<file path="config.mk">
export PLATFORM = asap7
export DESIGN_NAME = vga_ctrl_param
export DESIGN_NICKNAME = d
export VERILOG_FILES = /design/src/rtl/vga_pkg.sv /design/src/rtl/vga_sync_delay.sv /design/src/rtl/vga_ctrl_param.sv
export SDC_FILE = /design/constraint.sdc
export NUM_CORES = 1
export LEC_CHECK = 0
export ABC_AREA = 1
export BUFFER_PORTS_ARGS = -buffer_cell BUFx2_ASAP7_75t_R
export CORE_ASPECT_RATIO = 0.5
export CORE_UTILIZATION = 35
export CORNER = BC
export DETAILED_ROUTE_END_ITERATION = 12
export HOLD_SLACK_MARGIN = 6.0
export PLACE_DENSITY = 0.56
export SLEW_MARGIN = 5
export SYNTH_ARGS = -nofsm -noshare
export SYNTH_HDL_FRONTEND = slang
export SYNTH_SLANG_ARGS = --single-unit
</file>
<file path="constraint.sdc">
# times in ps, capacitances in fF
create_clock -name clk_nexys -period 357 [get_ports clk_nexys]
set_input_delay 0 -clock clk_nexys [delete_from_list [all_inputs] [get_ports clk_nexys]]
set_output_delay 0 -clock clk_nexys [all_outputs]
set_load 10 [all_outputs]
</file>
<file path="src/rtl/vga_pkg.sv">
// Shared VGA timing package: default 640x480@60 constants, polarity encoding,
// control-bit bundle carried through the renderer-latency delay line.
package vga_pkg;

  localparam int unsigned VGA_H_ACTIVE  = 640;
  localparam int unsigned VGA_H_FP      = 16;
  localparam int unsigned VGA_H_SYNC    = 96;
  localparam int unsigned VGA_H_BP      = 48;
  localparam int unsigned VGA_V_ACTIVE  = 480;
  localparam int unsigned VGA_V_FP      = 10;
  localparam int unsigned VGA_V_SYNC    = 2;
  localparam int unsigned VGA_V_BP      = 33;
  localparam int unsigned VGA_CLK_DIV   = 4;
  localparam int unsigned VGA_PIPE      = 2;
  localparam int unsigned VGA_MAX_PIPE  = 8;
  localparam int unsigned VGA_MAX_TOTAL = 1024;

  typedef enum logic {
    POL_ACTIVE_LOW  = 1'b0,
    POL_ACTIVE_HIGH = 1'b1
  } sync_pol_e;

  typedef struct packed {
    logic hs;
    logic vs;
    logic video;
  } sync_bits_t;

  function automatic int unsigned h_total(input int unsigned act, input int unsigned fp,
                                          input int unsigned sync, input int unsigned bp);
    return act + fp + sync + bp;
  endfunction

  function automatic int unsigned v_total(input int unsigned act, input int unsigned fp,
                                          input int unsigned sync, input int unsigned bp);
    return act + fp + sync + bp;
  endfunction

  // Counter width for a 0..n-1 range, never narrower than one bit.
  function automatic int unsigned clog2_min1(input int unsigned n);
    int unsigned w;
    w = 1;
    while ((32'd1 << w) < n) w++;
    return w;
  endfunction

endpackage

</file>
<file path="src/rtl/vga_sync_delay.sv">
// Tick-enabled shift register aligning hsync/vsync/video_on with renderer colour.
// PIPE=0 degenerates to a wire.
module vga_sync_delay
  import vga_pkg::*;
#(
  parameter int unsigned PIPE = VGA_PIPE
) (
  input  logic       clk_nexys,
  input  logic       reset,
  input  logic       tick,
  input  sync_bits_t d,
  output sync_bits_t q
);

  if (PIPE == 0) begin : g_bypass
    logic unused_ctrl;
    assign unused_ctrl = &{1'b0, clk_nexys, reset, tick};
    assign q = d;
  end else begin : g_pipe
    sync_bits_t stage [PIPE];

    always_ff @(posedge clk_nexys) begin
      if (reset) begin
        for (int unsigned i = 0; i < PIPE; i++) stage[i] <= '0;
      end else if (tick) begin
        stage[0] <= d;
        for (int unsigned i = 1; i < PIPE; i++) stage[i] <= stage[i-1];
      end
    end

    assign q = stage[PIPE-1];
  end

endmodule

</file>
<file path="src/rtl/vga_ctrl_param.sv">
// Parametrised VGA raster controller: pixel divider, h/v counters, sync/blank
// generation and renderer-latency compensation ahead of the pin registers.
module vga_ctrl_param
  import vga_pkg::*;
#(
  parameter int unsigned H_ACTIVE = VGA_H_ACTIVE,
  parameter int unsigned H_FP     = VGA_H_FP,
  parameter int unsigned H_SYNC   = VGA_H_SYNC,
  parameter int unsigned H_BP     = VGA_H_BP,
  parameter int unsigned V_ACTIVE = VGA_V_ACTIVE,
  parameter int unsigned V_FP     = VGA_V_FP,
  parameter int unsigned V_SYNC   = VGA_V_SYNC,
  parameter int unsigned V_BP     = VGA_V_BP,
  parameter int unsigned CLK_DIV  = VGA_CLK_DIV,
  parameter logic        HS_POL   = POL_ACTIVE_LOW,
  parameter logic        VS_POL   = POL_ACTIVE_LOW,
  parameter int unsigned RGB_W    = 12,
  parameter int unsigned PIPE     = VGA_PIPE,
  parameter logic [RGB_W-1:0] RESET_COLOR = '1
) (
  input  logic             clk_nexys,
  input  logic             reset,
  input  logic [RGB_W-1:0] rgb_in,
  output logic             pix_tick,
  output logic [9:0]       pixel_x,
  output logic [9:0]       pixel_y,
  output logic             video_on,
  output logic             line_start,
  output logic             frame_start,
  output logic             hsync,
  output logic             vsync,
  output logic [RGB_W-1:0] color_salida
);

  localparam int unsigned H_TOTAL = h_total(H_ACTIVE, H_FP, H_SYNC, H_BP);
  localparam int unsigned V_TOTAL = v_total(V_ACTIVE, V_FP, V_SYNC, V_BP);
  localparam int unsigned DIV_W   = clog2_min1(CLK_DIV);

  if (CLK_DIV < 1 || PIPE > VGA_MAX_PIPE || H_TOTAL > VGA_MAX_TOTAL || V_TOTAL > VGA_MAX_TOTAL)
  begin : g_bad_params
    $error("vga_ctrl_param: illegal CLK_DIV, PIPE or frame size");
  end

  localparam logic [DIV_W-1:0] DIV_LAST = DIV_W'(CLK_DIV - 1);
  localparam logic [9:0] H_LAST   = 10'(H_TOTAL - 1);
  localparam logic [9:0] V_LAST   = 10'(V_TOTAL - 1);
  localparam logic [9:0] H_VIS    = 10'(H_ACTIVE);
  localparam logic [9:0] V_VIS    = 10'(V_ACTIVE);
  localparam logic [9:0] HS_START = 10'(H_ACTIVE + H_FP);
  localparam logic [9:0] HS_END   = 10'(H_ACTIVE + H_FP + H_SYNC);
  localparam logic [9:0] VS_START = 10'(V_ACTIVE + V_FP);
  localparam logic [9:0] VS_END   = 10'(V_ACTIVE + V_FP + V_SYNC);

  logic [DIV_W-1:0] div_cnt;
  logic             wrap_x;
  logic             wrap_y;
  sync_bits_t       ctrl_raw;
  sync_bits_t       ctrl_dly;

  always_ff @(posedge clk_nexys) begin
    if (reset) begin
      div_cnt <= '0;
    end else if (div_cnt == DIV_LAST) begin
      div_cnt <= '0;
    end else begin
      div_cnt <= div_cnt + DIV_W'(1);
    end
  end

  // Gated by reset so CLK_DIV=1 still shows no tick while reset is held.
  assign pix_tick    = ~reset & (div_cnt == DIV_LAST);
  assign wrap_x      = (pixel_x == H_LAST);
  assign wrap_y      = (pixel_y == V_LAST);
  assign line_start  = pix_tick & wrap_x;
  assign frame_start = line_start & wrap_y;

  always_ff @(posedge clk_nexys) begin
    if (reset) begin
      pixel_x <= '0;
      pixel_y <= '0;
    end else if (pix_tick) begin
      if (wrap_x) begin
        pixel_x <= '0;
        pixel_y <= wrap_y ? '0 : pixel_y + 10'd1;
      end else begin
        pixel_x <= pixel_x + 10'd1;
      end
    end
  end

  assign video_on       = (pixel_x < H_VIS) && (pixel_y < V_VIS);
  assign ctrl_raw.hs    = (pixel_x >= HS_START) && (pixel_x < HS_END);
  assign ctrl_raw.vs    = (pixel_y >= VS_START) && (pixel_y < VS_END);
  assign ctrl_raw.video = video_on;

  vga_sync_delay #(
    .PIPE (PIPE)
  ) u_sync_delay (
    .clk_nexys (clk_nexys),
    .reset     (reset),
    .tick      (pix_tick),
    .d         (ctrl_raw),
    .q         (ctrl_dly)
  );

  always_ff @(posedge clk_nexys) begin
    if (reset) begin
      hsync        <= ~HS_POL;
      vsync        <= ~VS_POL;
      color_salida <= RESET_COLOR;
    end else if (pix_tick) begin
      hsync        <= ~(ctrl_dly.hs ^ HS_POL);
      vsync        <= ~(ctrl_dly.vs ^ VS_POL);
      color_salida <= ctrl_dly.video ? rgb_in : '0;
    end
  end

endmodule
</file>
# Yosys cells after proc, flatten, opt, wreduce, memory -nomap -nowiden
# Memory sizes are Yosys's and may differ from the RTL's.
# Index checks and enable logic that the tools add are counted.
# classes
n_addsub	3
n_lt_le_gt_ge	6
eq_ne	3
n_mux	10
bitwise_logic	8
reduce_logical	5
# op_table
operator	n
adder 10 x 1 -> 10 bit, second input constant	2
== test 10 bit, second input constant	2
< comparator 10 bit, second input constant	2
< comparator 10 x 9 -> 1 bit, second input constant	2
two-way mux 10 bit	2
two-way mux 12 bit	1
>= comparator 10 bit, second input constant	1
>= comparator 10 x 9 -> 1 bit, second input constant	1
two-way mux 3 bit	2
two-way mux 1 bit	5
bitwise AND 1 bit	3
logical AND 1 bit	3
NOT 1 bit	3
adder 2 x 1 -> 2 bit, second input constant	1
== test 2 bit, second input constant	1
bitwise OR 1 bit	2
AND reduction 2 bit	1
OR reduction 2 bit	1
# word_totals
register_bits	36
ram_bits	6
inputBits	14
out_inout_bits	38
word_cells	42
memories	1
# mem_list
memory	words	width	read_ports	rd_clocked_by_memory_dff	write_ports	line	source
u_sync_delay.g_pipe.stage	2	3	2	0	2	vga_sync_delay.sv:20	sync_bits_t stage [PIPE];

# Longest topological paths before layout
# Gate-level depths: netlist (run 1).
# depth
word_depth	6
depth_mapped	8

# By module
# Synthesis (run 1) repeated with hierarchy kept, for this count alone.
# unflattened
cells_unflattened	283
hier_area_um2	34.744
# modules_own_cells
mod	instances	cells_each	area_per_inst_um2	seq_area_each_um2
vga_ctrl_param	1	247	30.151	10.498
vga_sync_delay	1	36	4.593	1.750

# Worst setup path before layout (run 1)
# OpenSTA, ideal clock, no wires.
# synth_path
path_kind	register to register
start	reg pixel_x[0]
end	reg pixel_y[1]
setup_ps	15.2
t_arrival_ps	181.7
required_ps	341.8
path_slack_ps	160.1
path_stages_with_launch	8
path_buffers	0
path_cell_list	DFFHQNx1 NOR2x1 NAND2x1 NOR3x2 NAND2x2 INVx2 OA21x2 NOR2x1
# synth_between
elab_chain_cells	2
# synth_rtl
element	line	source
start: declaration	vga_ctrl_param.sv:25	output logic [9:0] pixel_x,
start signal: assignment	vga_ctrl_param.sv:86	pixel_x <= pixel_x + 10'd1;
== test 10 bit	vga_ctrl_param.sv:72	assign wrap_x = (pixel_x == H_LAST);
AND reduction 2 bit (no source line)	-	
end signal: assignment	vga_ctrl_param.sv:84	pixel_y <= wrap_y ? '0 : pixel_y + 10'd1;
end: declaration	vga_ctrl_param.sv:26	output logic [9:0] pixel_y,
# No other way between the ends.
# A chain may end at the register's enable or synchronous reset.

# Worst setup path after layout (run 1)
# layout_path
start	reg div_cnt[0]
end	out line_start
# layout_between
elab_chain_cells	3
# layout_rtl
element	line	source
start: declaration	vga_ctrl_param.sv:54	logic [DIV_W-1:0] div_cnt;
start signal: assignment	vga_ctrl_param.sv:66	div_cnt <= div_cnt + DIV_W'(1);
== test 2 bit	vga_ctrl_param.sv:71	assign pix_tick = ~reset & (div_cnt == DIV_LAST);
bitwise AND 1 bit	vga_ctrl_param.sv:71	
bitwise AND 1 bit	vga_ctrl_param.sv:74	assign line_start = pix_tick & wrap_x;
end: declaration	vga_ctrl_param.sv:28	output logic line_start,
# No other way between the ends.

==> out/qor.yml, run 1 <==
report.final.slew_viol_count: 0
syn_avg_cell_area_sq_um: 0.123
design_area_sq_um: 39.1
power_density_nw_per_um2: 9900
drv_cap: 0
drtIter0Drc: 31
fmax_mhz: 3920
nFillCells: 454
drc: 0
synth_area_sq_um: 30.5
r2r_cells: 6
max_slew_margin: 0.756
routed_via_density: 5.89
critPathMaxFanout: 22
hold_depth: 6
numCtsBuffers: 5
r2r_start: "div_cnt[0]$_SDFF_PP0_"
root_buffer: "BUFx4"
fin_crit_ps: 255
clk_latency_ps: 43
synth.yosys.warnings: 1
place_ws_ps: 135
antenna_left: 0
worst-setup-path-type: "reg2out"
synth_top_area_cell: "DFFHQNx1"
rsz0062_at_grt: "false"
yosys.area.top_type_share: 0.402
initial_core_util: 0.357
synth_area_leaders: "DFFHQNx1, NOR2x1, NAND2x1, INVx1, OA21x2"
postPlaceCellArea_sq_um: 35.0
syn_inst: 247
ctsHtreeMaxLevel: 2
grt_use_total: 0.0596
portBuffers: 51
holdPathEnd: "color_salida[7]$_SDFFE_PP1P_"
cp.arrival_ps: 255
tightest_slew_ps: 78.2
setup_viol: 0
ys_ff_latch: 42
timing.rr.end: "pixel_x[5]$_SDFFE_PP0P_"
required_ps: 357
die_w_um: 15.2
layout_setup_ws_ps: 102
critPathLaunchType: "register"
core_sq_um: 85.4
ys_types: 32
drive_gt1_frac: 0.394
path_clk_slew_ps: 20
vias: 2287
gp_congestion: 0.532
cts.sinks: 42
synth_nets: 261
wl_per_cell_um: 1.57
hold_viol: 0
regToRegSetupSlack_ps: 136
area_growth_syn_to_layout_pct: 28.3
ios: 52
leakagePower_nw: 25.2
nets: 353
hp-class: "in2reg"
clock_path_buffers: 2
ys_seq_area_frac: 0.402
ir_drop_uv: 2630
final.setup.tns_ps: 0
dieHeight_um: 8.60
post-route-period-util: 0.715
drtPass1Iterations: 2
grt_pass1_vias: 2250
overflow: 0
num_rows: 24
synth_ff_type: "DFFHQNx1"
totalWireLength_um: 611
outcome: "finished, final reports clean"
min_from: "rgb_in[7]"
diodes: 0
post-dp-hpwl_um: 437
die_area_sq_um: 131
grt_pass1_wl_mm: 1.00
end_kind: "output port"
grt_max_degree: 23
cts_tree: "built"
cts_setup_buffers: 0
skew_ps: 2.61
synthArstFlopShare: 0
[cell usage after synthesis, types with 3 or more instances]
| master | number |
|---|---|
| AO21x1 | 14 |
| OA21x2 | 15 |
| INVx1 | 48 |
| INVx2 | 3 |
| NAND3x1 | 4 |
| AOI21x1 | 9 |
| NOR2x1 | 32 |
| OAI21x1 | 8 |
| DFFHQNx1 | 42 |
| AND2x2 | 5 |
| BUFx2 | 6 |
| NAND2x1 | 26 |
| AND3x1 | 6 |
| AO22x1 | 5 |
[worst max path at each step]
stage	slack [ps]	end	cells past startpoint	from
3_3_place_gp	138	pixel_x[5]$_SDFFE_PP0P_	6	div_cnt[0]$_SDFF_PP0_
4_1_cts	102	line_start	6	div_cnt[0]$_SDFF_PP0_
5_1_grt	90	line_start	6	div_cnt[0]$_SDFF_PP0_
6_report	102	line_start	6	div_cnt[0]$_SDFF_PP0_
3_5_place_dp	135	pixel_x[5]$_SDFFE_PP0P_	6	div_cnt[0]$_SDFF_PP0_
2_1_floorplan	160	pixel_y[1]$_SDFFE_PP0P_	7	pixel_x[0]$_SDFFE_PP0P_
[cell usage in the layout, fill, tap and decap left out, drive strengths merged]
cell,instances
AO21,14
INV,53
AOI211,2
OA21,15
NAND3,4
OA211,1
AO22,5
AND4,1
XOR2,2
OAI21,8
NOR2,33
OR4,2
BUF,99
NAND2,28
OR5,1
AND3,7
NOR3,2
AND2,6
AND5,1
DFFHQN,42
AO32,2
OR2,1
AOI22,2
AOI21,9
[metrics by stage]
stage	std cells	power [mW]	utilization	hold WS [ps]
2_1_floorplan	247	0.237	-	11.0
3_3_place_gp	339	0.247	0.410	25.7
3_5_place_dp	339	0.247	0.410	25.7
4_1_cts	388	0.389	0.458	13.2
5_1_grt	388	0.397	0.458	13.1
6_report	388	0.387	0.458	14.2
[critical path, stage by stage, from the launching register on]
cell,delay (ps)
DFFHQNx1,47
NOR2x1,19
NAND2x2,41
NOR3x2,38
NAND2x2,28
INVx2,8
BUFx2,26
[cells by family (layout without fill, tap and decap cells)]
| group | after synthesis | count (layout) | share of synthesized area |
|---|---|---|---|
| AO/OA/AOI/OAI | 58 | 58 | 0.209 |
| XOR/XNOR | 2 | 2 | 0.0105 |
| buffers and inverters | 59 | 152 | 0.0985 |
| flip-flops | 42 | 42 | 0.402 |
| AND/OR/NAND/NOR | 86 | 86 | 0.280 |
[where the power goes]
group          switching (mW)  total [mW]  leakage [nW]  internal [mW]
clock                  0.0633       0.139         0.930         0.0759
combinational          0.0348      0.0574          17.9         0.0226
sequential            0.00440       0.191          6.38          0.186
[cell type report]
class | count | area [sq um] | share of cell area
clock buffer | 7 | 1.02 | 0.0261
clock inverter | 1 | 0.0729 | 0.00186
inverter | 52 | 2.42 | 0.0619
multi-input combinational | 146 | 15.3 | 0.390
sequential | 42 | 12.2 | 0.313
tap | 48 | 1.40 | 0.0358
timing repair buffer | 92 | 6.71 | 0.171
[metal layers]
layer  global-route usage  wire length, um  up-vias
M1                      -                -      961
M4                 0.0251               43       39
M5                 0.0226               26        0
M7                      0                0        -
M6                      0                0        0
M3                  0.113              274       87
M2                  0.129              267     1200
[state kept, by name, summed over array words and instances (netlist names)]
signal,flops
vsync,1
div_cnt,2
u_sync_delay.g_pipe.stage,6
hsync,1
color_salida,12
pixel_y,10
pixel_x,10
[timing repair]
item	in CTS	in global routing
resized for setup	0	0
endpoints found under the setup margin	0	0
endpoints found under the hold margin	27	0
hold buffers	41	0
(Power assumes the default switching activity.)
==> run 2: changes to the inputs <==
--- a/config.mk
+++ b/config.mk
@@ -12,7 +12,7 @@
 export CORNER = BC
 export DETAILED_ROUTE_END_ITERATION = 12
 export HOLD_SLACK_MARGIN = 6.0
-export PLACE_DENSITY = 0.56
+export PLACE_DENSITY = 0.58
 export SLEW_MARGIN = 5
 export SYNTH_ARGS = -nofsm -noshare
 export SYNTH_HDL_FRONTEND = slang
==> constraint.sdc (replaced) <==
# times in ps, capacitances in fF
create_clock -name clk_nexys -period 220 [get_ports clk_nexys]
set_input_delay 0 -clock clk_nexys [delete_from_list [all_inputs] [get_ports clk_nexys]]
set_output_delay 0 -clock clk_nexys [all_outputs]
set_load 10 [all_outputs]
==> run 2 against run 1 <==
- combinational power grew 64%
- flip-flop and latch count unchanged
- total power increased by 70%
- count of clock-buffer cells in the layout stayed put
- global-route usage about the same
- non-clock buffer count up 4
- worst setup slack worse by 93 ps
- via count is 3.1% higher
- critical path type unchanged
- largest cell class unchanged
==> out/qor.yml, run 2 (synthesis results as in run 1) <==
outcome: "finished, final reports clean"
wl_per_cell_um: 1.59  # +1.2%
regArea_sq_um: 12.2  # unchanged
area_growth_syn_to_layout_pct: 30.2
core_sq_um: 85.4  # unchanged
hold_viol: 0  # unchanged
required_ps: 220  # -137 ps
end_kind: "output port"
dieHeight_um: 8.60  # unchanged
grt_use_total: 0.0596  # +0.0000733
leakagePower_nw: 26.0  # +3.2%
root_buffer: "BUFx4"
wl_m2_um: 265  # -0.75%
power_density_nw_per_um2: 16600  # +68%
final_cell_mix: "BUFx2, INVx1, DFFHQNx1, NOR2x1, NAND2x1"
drc: 0  # unchanged
fin_crit_ps: 212
hp-class: "in2reg"
totalPowerFinal_mw: 0.660  # +70%
post-dp-hpwl_um: 454  # +3.7%
tightest_slew_ps: 71.8  # -6.46 ps
setup_viol: 0  # unchanged
diodes: 0  # unchanged
route.m4.wl_um: 50  # +16%
multi_input_area_sq_um: 15.3  # unchanged
max_slew_margin: 0.776  # +0.0202
die_w_um: 15.2  # unchanged
path_clk_slew_ps: 21  # about the same
hold_slack_ps: 9.05  # -5.18 ps
drtIter0Drc: 36  # +16%
clk_latency_ps: 44  # about the same
gp_congestion: 0.525  # -1.4%
ctsHtreeMaxLevel: 2  # unchanged
fmax_mhz: 4720
drtPass1Iterations: 2  # unchanged
rsz0062_at_grt: "false"
report.final.slew_viol_count: 0  # unchanged
drive_gt1_frac: 0.404  # +0.00995
final_common_cell: "BUFx2"
largest_reg_flops: 12  # unchanged
grt_max_degree: 22  # -4.3%
drv_cap: 0  # unchanged
skew_ps: 3.24  # +0.629 ps
critPathMaxFanout: 21  # -4.5%
portBuffers: 51  # unchanged
final.setup.tns_ps: 0  # unchanged
cts_tree: "built"
regMostFlops: "color_salida"
wl_m3_um: 281  # +2.6%
routed_via_density: 6.01  # +2.0%
initial_core_util: 0.357  # unchanged
numCtsBuffers: 5  # unchanged
num_rows: 24  # unchanged
vias: 2357  # +3.1%
grt_pass1_wl_mm: 1.00  # -0.20%
critPathLaunchType: "register"
ios: 52  # unchanged
post-route-period-util: 0.962
worst-setup-path-type: "reg2out"
ir_drop_uv: 3440  # +31%
reg_top3: "color_salida x12, pixel_x x10, pixel_y x10"
cts.sinks: 42  # unchanged
die_area_sq_um: 131  # unchanged
clock_path_buffers: 2  # unchanged
nets: 357  # +1.1%
antenna_left: 0  # unchanged
nFillCells: 454  # unchanged
totalWireLength_um: 625  # +2.3%
cp.arrival_ps: 212  # -44 ps
overflow: 0  # unchanged
grt_pass1_vias: 2260  # +0.44%
run 2: per-stage QoR:
step	util	worst slack (ps)	cells	cell area (sq um)
floorplan	-	23.1	247	30.5
global placement	0.412	28.4	341	35.2
detailed placement	0.412	26.4	341	35.2
CTS	0.462	4.54	389	39.4
global route	0.465	0.466	392	39.7
finish	0.465	8.33	392	39.7
run 2: final timing paths:
check | startpoint | endpoint | slack (ps) | depth (start not counted)
max | div_cnt[1]$_SDFF_PP0_ | pix_tick | 8 | 5
min | reset | pixel_x[3]$_SDFFE_PP0P_ | 9 | 5
max reg2reg | pixel_x[0]$_SDFFE_PP0P_ | pixel_x[5]$_SDFFE_PP0P_ | 29 | 7
min reg2reg | div_cnt[0]$_SDFF_PP0_ | div_cnt[1]$_SDFF_PP0_ | 36 | 1
run 2: critical path, cell delays in order (launching register included):
cell and delay [ps]:
DFFHQNx1 46, NOR2x1 19, NAND2x2 15, BUFx3 32
INVx2 21, BUFx2 31
run 2: area by class of cell:
| type | instances | area share |
|---|---|---|
| tap | 48 | 0.0353 |
| timing repair buffer | 96 | 0.178 |
| sequential | 42 | 0.308 |
| clock buffer | 7 | 0.0297 |
| multi-input combinational | 146 | 0.384 |
| inverter | 52 | 0.0613 |
| clock inverter | 1 | 0.00257 |
run 2: repair_timing:
action                                 4_1_cts  5_1_grt
hold buffers                                39        0
endpoints found under the hold margin       27        0
setup buffers                                1        3
pin swaps                                    1        1
setup endpoints to repair                    2        2
gates resized for setup                      1        0
run 2: metal layers:
metal	track usage	up-vias	share of wire
M7	0	-	0
M5	0.0206	0	0.043
M6	0	0	0
M4	0.0235	34	0.080
M1	-	969	-
M2	0.133	1248	0.42
M3	0.113	106	0.45
run 2: power breakdown:
group / switching, mW / leakage [nW] / internal (mW)
Sequential: 0.00686 / 6.38 / 0.302
Clock: 0.107 / 1.15 / 0.149
Combinational: 0.0572 / 18.5 / 0.0371
==> run 3: changes to the inputs <==
--- a/config.mk
+++ b/config.mk
@@ -10,9 +10,10 @@
 export CORE_ASPECT_RATIO = 0.5
 export CORE_UTILIZATION = 35
 export CORNER = BC
+export CTS_BUF_LIST = BUFx4_ASAP7_75t_R
 export DETAILED_ROUTE_END_ITERATION = 12
 export HOLD_SLACK_MARGIN = 6.0
-export PLACE_DENSITY = 0.58
+export PLACE_DENSITY = 0.56
 export SLEW_MARGIN = 5
 export SYNTH_ARGS = -nofsm -noshare
 export SYNTH_HDL_FRONTEND = slang
==> constraint.sdc (replaced) <==
# times in ps, capacitances in fF
create_clock -name clk_nexys -period 265 [get_ports clk_nexys]
set_input_delay 0 -clock clk_nexys [delete_from_list [all_inputs] [get_ports clk_nexys]]
set_output_delay 0 -clock clk_nexys [all_outputs]
set_load 10 [all_outputs]
==> run 3 against run 2 <==
- worst setup slack better by 29 ps
- clock power is 44% lower
- largest power group unchanged
- largest cell class unchanged
- first-iteration DRC count fell by 39%
- count of clock-buffer cells in the layout down 1
- total power is 28% lower
- cell area is 2.4% lower
- register-to-register slack improved by 44 ps
- combinational power fell by 18%
- clock skew fell by 0.89 ps
- critical path depth rose by 1
==> out/qor.yml, run 3 (synthesis results as in run 1) <==
reg_top3: "color_salida x12, pixel_x x10, pixel_y x10"
cts_setup_buffers: 0  # -1
die_area_sq_um: 131  # unchanged
wl_m2_um: 256  # -3.4%
end_kind: "output port"
fmax_mhz: 4400
clk_latency_ps: 43  # about the same
drc: 0  # unchanged
antenna_left: 0  # unchanged
design_area_sq_um: 38.7  # -2.4%
wl_m3_um: 295  # +5.0%
tightest_slew_ps: 77.3  # +5.55 ps
required_ps: 265  # +45 ps
grt_pass1_vias: 2268  # +0.35%
drtPass1Iterations: 3  # +1
cts.sinks: 42  # unchanged
cp.arrival_ps: 227  # +16 ps
drv_cap: 0  # unchanged
switchingPower_mw: 0.138  # -19%
final.setup.tns_ps: 0  # unchanged
cp_num_buf_inv: 2  # -1
post-dp-hpwl_um: 444  # -2.2%
final_cell_mix: "BUFx2, INVx1, DFFHQNx1, NOR2x1, NAND2x1"
rsz0062_at_grt: "false"
core_sq_um: 85.4  # unchanged
fin_crit_ps: 227
worst-setup-path-type: "reg2out"
diodes: 0  # unchanged
route.m4.wl_um: 44  # -12%
grt_pass1_wl_mm: 1.00  # -0.20%
ctsHtreeMaxLevel: 2  # unchanged
grt_max_degree: 22  # unchanged
post-route-period-util: 0.857
die_w_um: 15.2  # unchanged
routed_via_density: 5.91  # -1.7%
crit_path_max_incr_delay_ps: 49  # +4 ps
crit_path_cell_trace: "NOR2x1, NAND2x1, NOR3x2, NAND2x2, INVx2, BUFx2"
report.final.slew_viol_count: 0  # unchanged
cts_tree: "built"
critPathLaunchType: "register"
grt_use_total: 0.0599  # +0.000235
root_buffer: "BUFx4"
initial_core_util: 0.357  # unchanged
switching_share: 0.289  # +0.0291
vias: 2288  # -2.9%
drtIter0Drc: 22  # -39%
totalWireLength_um: 624  # -0.16%
power_frac_seq: 0.537  # +0.069
area_growth_syn_to_layout_pct: 27.0
leakagePower_nw: 24.9  # -4.3%
cp_top_family: "simple AND/OR/NAND/NOR gates"
critPathMaxFanout: 8  # -62%
regMostFlops: "color_salida"
portBuffers: 51  # unchanged
dieHeight_um: 8.60  # unchanged
drive_gt1_frac: 0.392  # -0.0117
nets: 352  # -1.4%
outcome: "finished, final reports clean"
postPlaceCellArea_sq_um: 35.1  # -0.25%
hold_viol: 0  # unchanged
power_density_nw_per_um2: 12300  # -26%
hp-class: "in2reg"
final_common_cell: "BUFx2"
combPwrFrac: 0.162  # +0.019
setup_viol: 0  # unchanged
num_rows: 24  # unchanged
p_int_mw: 0.340  # -30%
skew_ps: 2.35  # -0.887 ps
path_clk_slew_ps: 19  # -2 ps
clock_power_share: 0.301  # -0.088
largest_reg_flops: 12  # unchanged
ios: 52  # unchanged
overflow: 0  # unchanged
crit_slowest_cell: "DFFHQNx1"
gp_congestion: 0.515  # -1.8%
ir_drop_uv: 3930  # +14%
clock_path_buffers: 2  # unchanged
wl_per_cell_um: 1.61  # +1.1%
max_slew_margin: 0.758  # -0.0174
numCtsBuffers: 5  # unchanged
[run 3: changes by cell type in the layout (fill, tap and decap cells not counted), sizes merged]
cell / before / now
INV: 53 / 54
BUF: 103 / 97
[run 3: final cells by class]
type	instances	area, sq um
fillers	453	46.6
inverters	52	2.42
clock buffers	6	0.612
well taps	48	1.40
flip-flops and latches	42	12.2
repair buffers	91	6.65
clock inverters	2	0.160
multi-input cells	146	15.3
[run 3: repair_timing]
| action | CTS | global route |
|---|---|---|
| endpoints found under the hold margin | 27 | 0 |
| resized for setup | 0 | 0 |
| hold buffers | 39 | 0 |
[run 3: worst paths after layout]
path                             end                    start  cells past startpoint  slack, ps
max reg2reg  pixel_x[5]$_SDFFE_PP0P_  pixel_x[0]$_SDFFE_PP0P_                      6         72
min          pixel_y[1]$_SDFFE_PP0P_                    reset                      5         10
max                       line_start  pixel_x[0]$_SDFFE_PP0P_                      6         38
min reg2reg    div_cnt[1]$_SDFF_PP0_    div_cnt[0]$_SDFF_PP0_                      1         36
[run 3: per-layer routing]
layer,global-route usage,share of wire,up-vias
M3,0.121,0.47,95
M2,0.122,0.41,1197
M1,-,-,959
M6,0,0,0
M4,0.0251,0.071,37
M5,0.0222,0.045,0
M7,0,0,-
[run 3: power groups by stage]
stage	Sequential, mW	Clock [mW]	Combinational [mW]
after floorplan	0.266	0	0.0530
after global placement	0.266	0	0.0663
after detailed placement	0.266	0	0.0665
after CTS	0.257	0.147	0.0775
after global routing	0.257	0.153	0.0799
final	0.257	0.144	0.0773
[run 3: tightest hold or removal path: cells and delay by family]
kind	cells	cell delay [ps]
buffers and inverters	3	42
AO/OA/AOI/OAI	1	15
AND/OR/NAND/NOR	1	8
[run 3: metrics by stage]
step	util	hold slack, ps	std cells	total power, mW	setup WS (ps)
after global routing	0.454	8.82	387	0.490	29.0
after CTS	0.454	8.21	387	0.482	36.4
after detailed placement	0.411	25.5	340	0.333	70.5
after global placement	0.411	25.4	340	0.333	72.7
after floorplan	-	11.0	247	0.319	68.1
final	0.454	9.73	387	0.478	37.8
